## src/rtl/mem_stage.sv

```systemverilog
// mem_stage: memory + writeback stage of the 5-stage RV32 pipeline.
//
// Takes the M-stage register outputs, performs one word load or store at a
// time over a valid/ready data-memory bus, stalls the front of the pipeline
// while that access is outstanding, and owns the W-stage register that feeds
// the register file and the forwarding muxes.
//
// Optional build macro: MEM_STAGE_ALIGN_CHECK_EN
//   defined   : a memop whose address has ALUResultM[1:0] != 2'b00 issues no
//               bus request; it goes straight to DONE, is dropped at
//               writeback (RegWriteW=0), and pulses MisalignW for one cycle.
//   undefined : the low two address bits are dropped (the access goes to the
//               aligned word) and MisalignW is tied low.
//
// Bus handshake: the request payload (req_we, req_addr, req_wdata) is held
// stable from the cycle req_valid rises until the cycle in which req_valid
// and req_ready are both high, and that cycle transfers the request.
// req_ready while req_valid is low has no effect. A load's data is taken
// from the first cycle with resp_valid high after its request transferred;
// resp_valid is ignored at every other time. At most one request is
// outstanding. A reset abandons any access in flight, and a response
// arriving after that reset is discarded.
//
// The FSM state is visible on dbg_state_o (IDLE=0, REQ=1, RESP=2, DONE=3).

module mem_stage #(
  parameter int XLEN = 32
) (
  input  logic            clk,
  input  logic            reset,
  // M-stage register outputs
  input  logic [XLEN-1:0] ALUResultM,
  input  logic [XLEN-1:0] WriteDataM,
  input  logic            MemWriteM,
  input  logic [1:0]      ResultSrcM,
  input  logic            RegWriteM,
  input  logic [4:0]      RdM,
  input  logic [XLEN-1:0] PCPlus4M,
  // stall to the hazard unit
  output logic            StallM,
  // data-memory bus
  output logic            req_valid,
  output logic            req_we,
  output logic [XLEN-1:0] req_addr,
  output logic [XLEN-1:0] req_wdata,
  input  logic            req_ready,
  input  logic            resp_valid,
  input  logic [XLEN-1:0] resp_rdata,
  // W-stage register outputs
  output logic [XLEN-1:0] ResultW,
  output logic [4:0]      RdW,
  output logic            RegWriteW,
  output logic            MisalignW,
  // debug view of the access FSM
  output logic [1:0]      dbg_state_o
);

  // ResultSrcM encodings
  localparam logic [1:0] SRC_ALU  = 2'b00;
  localparam logic [1:0] SRC_LOAD = 2'b01;
  localparam logic [1:0] SRC_PC4  = 2'b10;

  typedef enum logic [1:0] {
    IDLE = 2'd0,
    REQ  = 2'd1,
    RESP = 2'd2,
    DONE = 2'd3
  } state_e;

  state_e          state_q, state_d;

  // request payload registers, loaded once per access in IDLE
  logic            req_we_q, req_we_d;
  logic [XLEN-1:0] req_addr_q, req_addr_d;
  logic [XLEN-1:0] req_wdata_q, req_wdata_d;

  // load buffer: holds the returned word until the op leaves M
  logic [XLEN-1:0] load_buf_q, load_buf_d;

  // W-stage register
  logic [XLEN-1:0] result_w_q, result_w_d;
  logic [4:0]      rd_w_q, rd_w_d;
  logic            regwrite_w_q, regwrite_w_d;

  logic            memop;
  logic            mis_done;   // misaligned op is leaving M this cycle

  // an op needs the bus when it stores or loads
  assign memop = MemWriteM | (ResultSrcM == SRC_LOAD);

  // hold F/D/E/M until the access reaches DONE; non-mem ops never stall
  assign StallM = memop & (state_q != DONE);

`ifdef MEM_STAGE_ALIGN_CHECK_EN
  // flags that the access being processed had a misaligned address
  logic            mis_q, mis_d;
  logic            misalign_w_q, misalign_w_d;

  assign mis_done = (state_q == DONE) & mis_q;
`else
  assign mis_done = 1'b0;
`endif

  // access FSM: next state, request payload capture and load-buffer capture
  always_comb begin
    state_d     = state_q;
    req_we_d    = req_we_q;
    req_addr_d  = req_addr_q;
    req_wdata_d = req_wdata_q;
    load_buf_d  = load_buf_q;
`ifdef MEM_STAGE_ALIGN_CHECK_EN
    mis_d       = mis_q;
`endif
    unique case (state_q)
      IDLE: begin
        if (memop) begin
          req_addr_d  = {ALUResultM[XLEN-1:2], 2'b00};
          req_wdata_d = WriteDataM;
          req_we_d    = MemWriteM;
`ifdef MEM_STAGE_ALIGN_CHECK_EN
          mis_d       = (ALUResultM[1:0] != 2'b00);
          state_d     = (ALUResultM[1:0] != 2'b00) ? DONE : REQ;
`else
          state_d     = REQ;
`endif
        end
      end
      REQ: begin
        if (req_ready) begin
          state_d = req_we_q ? DONE : RESP;
        end
      end
      RESP: begin
        if (resp_valid) begin
          load_buf_d = resp_rdata;
          state_d    = DONE;
        end
      end
      DONE: begin
        state_d = IDLE;
      end
      default: begin
        state_d = IDLE;
      end
    endcase
  end

  // access FSM state and request/load registers
  always_ff @(posedge clk) begin
    if (reset) begin
      state_q     <= IDLE;
      req_we_q    <= 1'b0;
      req_addr_q  <= '0;
      req_wdata_q <= '0;
      load_buf_q  <= '0;
`ifdef MEM_STAGE_ALIGN_CHECK_EN
      mis_q       <= 1'b0;
`endif
    end else begin
      state_q     <= state_d;
      req_we_q    <= req_we_d;
      req_addr_q  <= req_addr_d;
      req_wdata_q <= req_wdata_d;
      load_buf_q  <= load_buf_d;
`ifdef MEM_STAGE_ALIGN_CHECK_EN
      mis_q       <= mis_d;
`endif
    end
  end

  // W-stage next value: bubble while stalled, otherwise select the result
  always_comb begin
    result_w_d   = result_w_q;
    rd_w_d       = rd_w_q;
    regwrite_w_d = 1'b0;
    if (!StallM) begin
      rd_w_d       = RdM;
      regwrite_w_d = RegWriteM & ~mis_done;
      case (ResultSrcM)
        SRC_LOAD: result_w_d = load_buf_q;
        SRC_PC4:  result_w_d = PCPlus4M;
        default:  result_w_d = ALUResultM;   // SRC_ALU and reserved 2'b11
      endcase
    end
  end

`ifdef MEM_STAGE_ALIGN_CHECK_EN
  // one-cycle misalign pulse on the edge a misaligned op leaves M
  always_comb begin
    misalign_w_d = ~StallM & mis_done;
  end
`endif

  // W-stage register
  always_ff @(posedge clk) begin
    if (reset) begin
      result_w_q   <= '0;
      rd_w_q       <= '0;
      regwrite_w_q <= 1'b0;
`ifdef MEM_STAGE_ALIGN_CHECK_EN
      misalign_w_q <= 1'b0;
`endif
    end else begin
      result_w_q   <= result_w_d;
      rd_w_q       <= rd_w_d;
      regwrite_w_q <= regwrite_w_d;
`ifdef MEM_STAGE_ALIGN_CHECK_EN
      misalign_w_q <= misalign_w_d;
`endif
    end
  end

  assign req_valid   = (state_q == REQ);
  assign req_we      = req_we_q;
  assign req_addr    = req_addr_q;
  assign req_wdata   = req_wdata_q;

  assign ResultW     = result_w_q;
  assign RdW         = rd_w_q;
  assign RegWriteW   = regwrite_w_q;
`ifdef MEM_STAGE_ALIGN_CHECK_EN
  assign MisalignW   = misalign_w_q;
`else
  assign MisalignW   = 1'b0;
`endif

  assign dbg_state_o = state_q;

  // payload must stay put while a request waits for ready
  a_req_stable: assert property (@(posedge clk) disable iff (reset)
    (req_valid && !req_ready) |=>
      (req_valid && $stable(req_addr) && $stable(req_wdata) && $stable(req_we)));

  // DONE always lasts exactly one cycle
  a_done_one_cycle: assert property (@(posedge clk) disable iff (reset)
    (state_q == DONE) |=> (state_q == IDLE));

endmodule

```

## config.mk

```make
export PLATFORM = ihp-sg13g2
export DESIGN_NAME = mem_stage
export DESIGN_NICKNAME = d
export VERILOG_FILES = /design/src/rtl/mem_stage.sv
export SDC_FILE = /design/constraint.sdc
export NUM_CORES = 1
export LEC_CHECK = 0
export BUFFER_PORTS_ARGS = -buffer_cell sg13g2_buf_2
export CORE_ASPECT_RATIO = 1.2
export CORE_MARGIN = 20
export CORE_UTILIZATION = 38
export DETAILED_ROUTE_END_ITERATION = 7
export GPL_TIMING_DRIVEN = 0
export SLEW_MARGIN = 20
export SYNTH_ARGS = -nofsm -noshare
export SYNTH_HDL_FRONTEND = slang
export SYNTH_SLANG_ARGS = --single-unit
```

## constraint.sdc

```tcl
create_clock -name clk -period 1.1 [get_ports clk]
set_input_delay 0.165 -clock clk [delete_from_list [all_inputs] [get_ports clk]]
set_output_delay 0.165 -clock clk [all_outputs]
set_load 0.05 [all_outputs]
```

==> flow_summary_export.csv, run 1 <==
group,metric,value,unit
sta,setup_slack,0.001879,ns
cts,clk_path_buf_depth,3,
outcome,status,"finished, violations left",
critical_path,startpoint_type,"register",
cells_and_area,final_common_cell,"buf_2",
critical_path,ff2ff_setup_slack,0.02,ns
cells_and_area,most-common-layout-cells,"buf_2, nand2_1, tiehi",
die,die_y,229.2,um
place,placedCellCount,1082,
drt,vias_per_cell,5.115,
critical_path,rr_worst_depth,8,
logic_synthesis,ys_ff_latch,135,
cells_and_area,fillers,1458,
grt,grt_max_degree,17,
critical_path,worstSetupPathType,"reg2out",
sta,slew_headroom,90.80,%
critical_path,r2r_start,"dbg_state_o[1]$_SDFFE_PP0P_",
die,ioPinCount,249,
grt,grtUsageTotal,9.807,%
cells_and_area,final_cells,1247,
cts,cts_root_buf,"buf_8",
grt,grt_pass1_vias,6498,
min_path,worstHoldStart,"MemWriteM",
die,dieArea,0.04531,mm^2
cells_and_area,utilization,63.27,%
place,numPortBuffers,242,
grt,antenna_found_initial,0,
pwr,p_int,12300,uW
pwr,p_per_area,836.5,mW/mm^2
place,dp_hpwl,25.73,mm
cells_and_area,area_delta_synth_final,62.71,%
cts,clk_pin_slew,0.02,ns
cts,htreeDepth,5,
die,start_util,38.88,%
pwr,comb_power_share,13.9,%
logic_synthesis,syn_inst,658,
drt,wl_per_cell,26.77,um
sta,maxSlewViolCount,0,
die,core,0.02916,mm^2
pwr,power.total,15430,uW
sta,max_freq,910.6,MHz
drt,dr.first_iter.drc_count,247,
drt,drc,0,
drt,routed-wl-metal3,13.90,mm
cells_and_area,drive_gt1_share,29.43,%
min_path,hold_depth,3,
cts,clkLatencyLatePin,0.38,ns
grt,grt_pass1_wl,48.74,mm
critical_path,cp_max_fo,8,
sta,finalCriticalPeriod,1.098,ns
die,row_count,49,
drt,metal2_length,18.59,mm
pwr,p_leak,0.8296,uW
drt,dr.pass1.iters,4,
cts,cts_sinks,135,
outcome,violations,"max-fanout violations",
grt,grt_overflow_total,0,
cells_and_area,diodes,0,
sta,rsz0062_at_grt,"yes",
die,die_w,197.7,um
sta,post-route-period-util,99.83,%
pwr,seq_power_share,46.3,%
sta,setup_viol,0,
logic_synthesis,yosysWarningCount,1,
place,place_congestion,0.5624,
place,place_ws,-0.7667,ns
sta,skew,0.01361,ns
min_path,holdCritPathClass,"in2reg",
pwr,power.share.clock,39.8,%
logic_synthesis,yosysSeqAreaShare,58.33,%
sta,drv_fanout,1,
cells_and_area,nets,1382,
die,nWellTaps,0,
cts,cts-buffers-inserted,49,
critical_path,r2r-end,"ResultW[17]$_SDFFE_PP0N_",
drt,vias,6378,
pwr,peakVddDrop,0.02352,V
logic_synthesis,syn-cell-area,0.01134,mm^2
min_path,hold_end,"req_we$_SDFFE_PP0P_",
run,drv_cap,0,
critical_path,cp-end-kind,"primary output",
pwr,p_sw_share,20.29,%
sta,finalHoldViolations,0,
sta,tightest_slew,0.2306,ns
cells_and_area,multi_input_area,0.003939,mm^2
drt,wl_metal4,888,um
logic_synthesis,synthDistinctLibCells,24,
cts,cts_tree,"done",
critical_path,crit_required,0.94,ns
sta,hold_slack,0.03404,ns
drt,wirelength,33.38,mm
cells_and_area,layout.area.seq,0.006617,mm^2
drt,antenna_left,0,
critical_path,arrival,0.93,ns
logic_synthesis,avgSynthCellArea,17.23,um^2
pwr,p_sw,3131,uW
-- repair_timing --
item / CTS / global route
setup buffers: 4 / 5
hold buffers: 101 / 0
pin swaps: 2 / 2
hold endpoints to repair: 101 / 0
setup endpoints to repair: 115 / 84
resized for setup: 57 / 19
-- power by group through the flow --
stage	combinational [uW]	sequential (uW)	clock (uW)
after CTS	2110	7140	6220
final	2140	7150	6150
after floorplan	645	7630	0
after global routing	2290	7170	6460
after global placement	1700	7180	0
after detailed placement	1780	7190	0
-- cell families after synthesis --
group	Yosys count	share of synthesized area (%)
simple gates	284	18.98
compound gates	171	15.19
flops	135	58.33
buf+inv	64	7.057
mux	2	0.3201
other cells	2	0.1280
-- cell usage after synthesis --
cell	number	area (um^2)
a221oi_1	31	450.0
buf_2	18	163.3
nand2b_2	1	14.52
nor2b_1	5	45.36
buf_8	8	188.7
or2_1	1	9.072
and2_1	31	281.2
a21oi_1	102	925.3
a22oi_1	1	10.85
nand2_1	234	1698
nand2b_1	3	27.22
buf_4	9	130.6
nor2_1	5	36.29
inv_1	4	21.77
tielo	1	7.258
dfrbpq_1	135	6613
mux2_1	2	36.29
or3_1	1	12.70
nor3_1	1	9.072
tiehi	1	7.258
buf_16	3	136.1
nand3_1	2	18.14
buf_1	22	159.7
o21ai_1	37	335.7
-- worst max-delay path by stage --
stage | from | end | slack, ns | cells past startpoint
floorplan | dbg_state_o[0]$_SDFFE_PP0P_ | ResultW[10]$_SDFFE_PP0N_ | 0.005 | 8
global placement | dbg_state_o[1]$_SDFFE_PP0P_ | req_addr[15]$_SDFFE_PP0P_ | -0.02 | 7
detailed placement | ResultSrcM[0] | req_addr[23]$_SDFFE_PP0P_ | -0.77 | 11
CTS | dbg_state_o[0]$_SDFFE_PP0P_ | StallM | -0.05 | 6
global route | dbg_state_o[0]$_SDFFE_PP0P_ | StallM | -0.05 | 5
finish | dbg_state_o[1]$_SDFFE_PP0P_ | StallM | 0.002 | 5
-- sequential cells by signal (all words and copies together), names as in the netlist --
| name | cells |
|---|---|
| req_addr | 30 |
| req_wdata | 32 |
| RdW | 5 |
| req_we | 1 |
| load_buf_q | 32 |
| ResultW | 32 |
| RegWriteW | 1 |
| dbg_state_o | 2 |
-- metal layers --
layer / up-vias / track usage [%] / share of wire [%]
Metal2: 2897 / 26.21 / 56
Metal3: 133 / 14.44 / 42
Metal1: 3348 / - / -
Metal5: - / 0 / 0
Metal4: 0 / 0 / 2.7
-- final cells by class --
cell class	instances	share of cell area, %
Buffer	58	4.288
Clock buffer	50	8.192
Clock inverter	7	0.2065
Inverter	4	0.1869
Multi-Input combinational cell	457	21.35
Sequential cell	135	35.87
Tie cell	138	5.429
Timing Repair Buffer	398	24.48
-- worst max-delay path: stages, from the launching register on --
cell and delay (ns):
dfrbpq_2 0.22, nand2_2 0.06, o21ai_1 0.04, buf_4 0.14, inv_8 0.03, buf_16 0.07
-- metrics by stage --
stage,instance area (um^2),setup TNS (ns)
finish,18450,0
global route,18450,-0.09621
CTS,18360,-0.05041
detailed placement,14860,-55.52
global placement,14530,-0.1315
floorplan,12330,0
No activity file was read; power rests on OpenSTA's default activity.
==> run 2: changes to the inputs <==
--- a/config.mk
+++ b/config.mk
@@ -11,6 +11,7 @@
 export CORE_UTILIZATION = 38
 export DETAILED_ROUTE_END_ITERATION = 7
 export GPL_TIMING_DRIVEN = 0
+export RECOVER_POWER = 100
 export SLEW_MARGIN = 20
 export SYNTH_ARGS = -nofsm -noshare
 export SYNTH_HDL_FRONTEND = slang
==> flow_summary_export.csv, run 2 (same netlist as run 1, synthesis figures left out) <==
group,metric,value,unit
outcome,status,"finished, violations left",
outcome,violations,"max-fanout violations, negative setup slack",
drt,vias_per_cell,5.116,
critical_path,r2r_start,"dbg_state_o[0]$_SDFFE_PP0P_",
sta,rsz0062_at_grt,"yes",
place,dp_hpwl,25.73,mm
cells_and_area,area_delta_synth_final,62.55,%
cts,htreeDepth,5,
drt,wl_per_cell,26.73,um
die,nWellTaps,0,
cells_and_area,drive_gt1_share,28.71,%
sta,tightest_slew,0.2399,ns
grt,grt_pass1_vias,6498,
pwr,p_leak,0.8289,uW
drt,antenna_left,0,
cts,cts-buffers-inserted,49,
place,placedCellCount,1082,
die,dieArea,0.04531,mm^2
sta,finalHoldViolations,0,
drt,dr.pass1.iters,5,
grt,grt_max_degree,17,
critical_path,ff2ff_setup_slack,-0.007,ns
grt,grt_pass1_wl,48.74,mm
sta,maxSlewViolCount,0,
critical_path,arrival,1.35,ns
sta,setup_viol,4,
run,drv_cap,0,
grt,grt_overflow_total,0,
min_path,holdCritPathClass,"in2reg",
cells_and_area,utilization,63.20,%
cts,cts_sinks,135,
critical_path,startpoint_type,"register",
pwr,p_per_area,837.1,mW/mm^2
critical_path,cp-end-kind,"register",
sta,fin_setup_tns,-0.02145,ns
sta,finalCriticalPeriod,1.107,ns
cts,cts_root_buf,"buf_8",
cts,clk_path_buf_depth,3,
die,core,0.02916,mm^2
cts,clkLatencyLatePin,0.38,ns
drt,wirelength,33.33,mm
cts,cts_tree,"done",
die,row_count,49,
cts,clk_pin_slew,0.02,ns
sta,max_freq,903.7,MHz
critical_path,cp_max_fo,8,
drt,dr.first_iter.drc_count,235,
critical_path,crit_required,1.34,ns
cells_and_area,layout.area.seq,0.006617,mm^2
grt,antenna_found_initial,0,
critical_path,worstSetupPathType,"reg2reg",
sta,slew_headroom,90.43,%
sta,drv_fanout,1,
place,numPortBuffers,242,
cells_and_area,final_common_cell,"buf_2",
drt,drc,0,
pwr,power.total,15430,uW
sta,post-route-period-util,100.6,%
critical_path,r2r-end,"load_buf_q[23]$_SDFFE_PP0P_",
sta,skew,0.01329,ns
cells_and_area,most-common-layout-cells,"buf_2, nand2_1, tiehi",
sta,setup_slack,-0.006558,ns
sta,hold_slack,0.03326,ns
cells_and_area,nets,1382,
place,place_congestion,0.5624,
cells_and_area,diodes,0,
cells_and_area,fillers,1466,
die,start_util,38.88,%
drt,vias,6380,
critical_path,rr_worst_depth,8,
cells_and_area,final_cells,1247,
critical_path,worstSetupStartpoint,"dbg_state_o[0]$_SDFFE_PP0P_",
die,ioPinCount,249,
die,die_y,229.2,um
critical_path,cp-endpoint,"load_buf_q[23]$_SDFFE_PP0P_",
grt,grtUsageTotal,9.807,%
die,die_w,197.7,um
cells_and_area,multi_input_area,0.003935,mm^2
pwr,peakVddDrop,0.02354,V
==> run 2: cell count changes in the layout (fill, tap and decap cells not counted) <==
cell	change
buf_2	-8
buf_1	+8
nor2b_1	+1
nor2b_2	-1
==> run 2: how the worst min path moves through the flow <==
stage / startpoint / end / slack (ns) / cells past startpoint
CTS: MemWriteM / req_we$_SDFFE_PP0P_ / 0.02 / 3
global placement: ResultW[7]$_SDFFE_PP0N_ / ResultW[7]$_SDFFE_PP0N_ / 0.27 / 2
floorplan: RegWriteM / RegWriteW$_SDFF_PP0_ / 0.25 / 2
finish: MemWriteM / req_we$_SDFFE_PP0P_ / 0.03 / 3
global route: PCPlus4M[28] / ResultW[28]$_SDFFE_PP0N_ / 0.02 / 4
detailed placement: ResultW[21]$_SDFFE_PP0N_ / ResultW[21]$_SDFFE_PP0N_ / 0.28 / 2
==> run 2: power breakdown <==
| group | switching [uW] | internal, uW | total, uW |
|---|---|---|---|
| logic | 1220 | 914 | 2130 |
| registers | 102 | 7040 | 7150 |
| clock network | 1810 | 4340 | 6150 |
==> run 2: stage by stage <==
| stage | setup slack (ns) | area (um^2) |
|---|---|---|
| 2_1_floorplan | 0.004612 | 12330 |
| 3_3_place_gp | -0.01926 | 14530 |
| 3_5_place_dp | -0.7667 | 14860 |
| 4_1_cts | -0.05041 | 18360 |
| 5_1_grt | -0.07750 | 18430 |
| 6_report | -0.006558 | 18430 |
==> run 2: worst max-delay path, stage by stage, from the launching register on <==
cell      delay [ns]
dfrbpq_2        0.22
buf_1           0.08
nor2b_1         0.11
and2_1          0.15
buf_8           0.09
buf_4           0.10
buf_4           0.12
nand2_1         0.06
a21oi_1         0.06
==> run 2: timing repair <==
action,in CTS,in global routing
setup buffers,4,5
hold buffers,101,0
gates resized for setup,57,19
hold endpoints to repair,101,0
endpoints found under the setup margin,115,84
pin swaps,2,2
==> run 2: final cells by class <==
type / instances / share of cell area, %
plain buffers: 58 / 4.282
clock buffers: 50 / 8.200
clock inverters: 7 / 0.2067
inverters: 4 / 0.1870
multi-input cells: 457 / 21.35
flip-flops and latches: 135 / 35.90
tie cells: 138 / 5.434
repair buffers: 398 / 24.43
==> run 2: layer usage <==
layer	up-vias	track usage (%)	wire length, um
Metal1	3348	-	-
Metal3	149	14.44	13860
Metal5	-	0	0
Metal4	0	0	1052
Metal2	2883	26.21	18420
==> run 3: changes to the inputs <==
--- a/config.mk
+++ b/config.mk
@@ -6,7 +6,7 @@
 export NUM_CORES = 1
 export LEC_CHECK = 0
 export BUFFER_PORTS_ARGS = -buffer_cell sg13g2_buf_2
-export CORE_ASPECT_RATIO = 1.2
+export CORE_ASPECT_RATIO = 0.5
 export CORE_MARGIN = 20
 export CORE_UTILIZATION = 38
 export DETAILED_ROUTE_END_ITERATION = 7
==> flow_summary_export.csv, run 3 (same netlist as run 1, synthesis figures left out) <==
group,metric,value,unit
outcome,status,"finished, violations left",
outcome,violations,"max-fanout violations, negative setup slack",
critical_path,cp_max_fo,8,
sta,maxSlewViolCount,0,
die,core,0.02857,mm^2
cells_and_area,fillers,1407,
drt,wirelength,34.83,mm
grt,grtUsageTotal,9.845,%
die,die_w,284.3,um
drt,wl_per_cell,27.84,um
critical_path,worstSetupPathType,"reg2out",
grt,use_metal3,12.47,%
sta,finalCriticalPeriod,1.119,ns
cts,htreeDepth,5,
cts,clk_pin_slew,0.03,ns
grt,grt_pass1_wl,51.06,mm
min_path,holdCritPathClass,"in2reg",
cts,cts-buffers-inserted,49,
place,numPortBuffers,242,
critical_path,rr_worst_depth,8,
pwr,p_leak,0.7867,uW
cells_and_area,drive_gt1_share,29.50,%
place,place_congestion,0.5065,
cells_and_area,most-common-layout-cells,"buf_2, nand2_1, tiehi",
cts,clkLatencyLatePin,0.37,ns
pwr,power.total,15520,uW
grt,top_usage_layer,"Metal2",
die,ioPinCount,249,
sta,drv_fanout,1,
place,placedCellCount,1082,
min_path,worstHoldStart,"MemWriteM",
cts,clk_path_buf_depth,3,
grt,antenna_found_initial,0,
sta,setup_viol,2,
cts,cts_root_buf,"buf_8",
cells_and_area,diodes,0,
sta,slew_headroom,88.87,%
sta,max_freq,893.5,MHz
critical_path,startpoint_type,"register",
die,row_count,31,
drt,drc,0,
sta,finalHoldViolations,0,
drt,vias,6628,
cells_and_area,nets,1387,
cells_and_area,area_delta_synth_final,63.69,%
grt,grt_pass1_vias,6625,
critical_path,arrival,0.95,ns
drt,antenna_left,0,
pwr,p_per_area,836.0,mW/mm^2
cts,cts_tree,"done",
sta,skew,0.01296,ns
critical_path,worstSetupStartpoint,"dbg_state_o[0]$_SDFFE_PP0P_",
place,dp_hpwl,26.48,mm
critical_path,r2r_start,"dbg_state_o[0]$_SDFFE_PP0P_",
grt,grt_util_metal2,28.79,%
pwr,peakVddDrop,0.01336,V
min_path,hold_depth,3,
drt,dr.pass1.iters,4,
cells_and_area,final_common_cell,"buf_2",
grt,metal4_usage,0.1049,%
drt,dr.first_iter.drc_count,356,
die,nWellTaps,0,
critical_path,cp-end-kind,"primary output",
sta,setup_slack,-0.01915,ns
sta,fin_setup_tns,-0.03218,ns
critical_path,crit_required,0.94,ns
cells_and_area,utilization,64.95,%
grt,grt_overflow_total,0,
drt,vias_per_cell,5.298,
sta,tightest_slew,0.2790,ns
sta,rsz0062_at_grt,"yes",
cells_and_area,final_cells,1251,
run,drv_cap,0,
die,start_util,39.68,%
grt,grt_max_degree,17,
cts,cts_sinks,135,
sta,post-route-period-util,101.7,%
sta,hold_slack,0.05357,ns
die,dieArea,0.04609,mm^2
die,die_y,162.1,um
## run 3: area by class of cell
type	count	area (um^2)	area share (%)
plain buffers	57	838.3	4.517
clock buffers	49	1504	8.104
clock inverters	7	38.10	0.2053
inverters	4	34.47	0.1857
multi-input cells	457	3966	21.37
flip-flops and latches	135	6617	35.65
tie cells	138	1002	5.396
repair buffers	404	4560	24.57
## run 3: per-layer routing
| layer | routed length (um) | part of all wire [%] | up-vias |
|---|---|---|---|
| Metal5 | 22 | 0.063 | - |
| Metal4 | 1436 | 4.1 | 2 |
| Metal1 | - | - | 3361 |
| Metal3 | 12140 | 35 | 207 |
| Metal2 | 21220 | 61 | 3058 |
## run 3: repair_timing
| item | 4_1_cts | 5_1_grt |
|---|---|---|
| pin swaps | 0 | 10 |
| setup buffers | 3 | 12 |
| hold buffers | 100 | 1 |
| endpoints found under the setup margin | 118 | 107 |
| cloned | 0 | 0 |
| gates resized for setup | 50 | 36 |
| endpoints found under the hold margin | 100 | 1 |
## run 3: final timing paths
path                                                    to  slack (ns)
worst min-delay path                   req_we$_SDFFE_PP0P_        0.05
worst min register to register     ResultW[1]$_SDFFE_PP0N_        0.28
worst max-delay path                                StallM       -0.02
worst max register to register  req_wdata[22]$_SDFFE_PP0P_        0.01
## run 3: where the power goes
part,switching (uW),internal (uW)
sequential,104,7040
combinational,1250,930
clock,1860,4320
## run 3: critical path, cell delays in order, from the launching register on
cell      delay (ns)
dfrbpq_2        0.23
nand2_2         0.06
o21ai_1         0.05
buf_4           0.14
inv_8           0.03
buf_16          0.07
## run 3: stage by stage
| stage | cell area (um^2) | setup WS, ns |
|---|---|---|
| final | 18560 | -0.01915 |
| after global routing | 18560 | -0.09126 |
| after CTS | 18260 | -0.04080 |
| after detailed placement | 14860 | -0.7592 |
| after floorplan | 12330 | 0.004612 |
| after global placement | 14530 | -0.02727 |
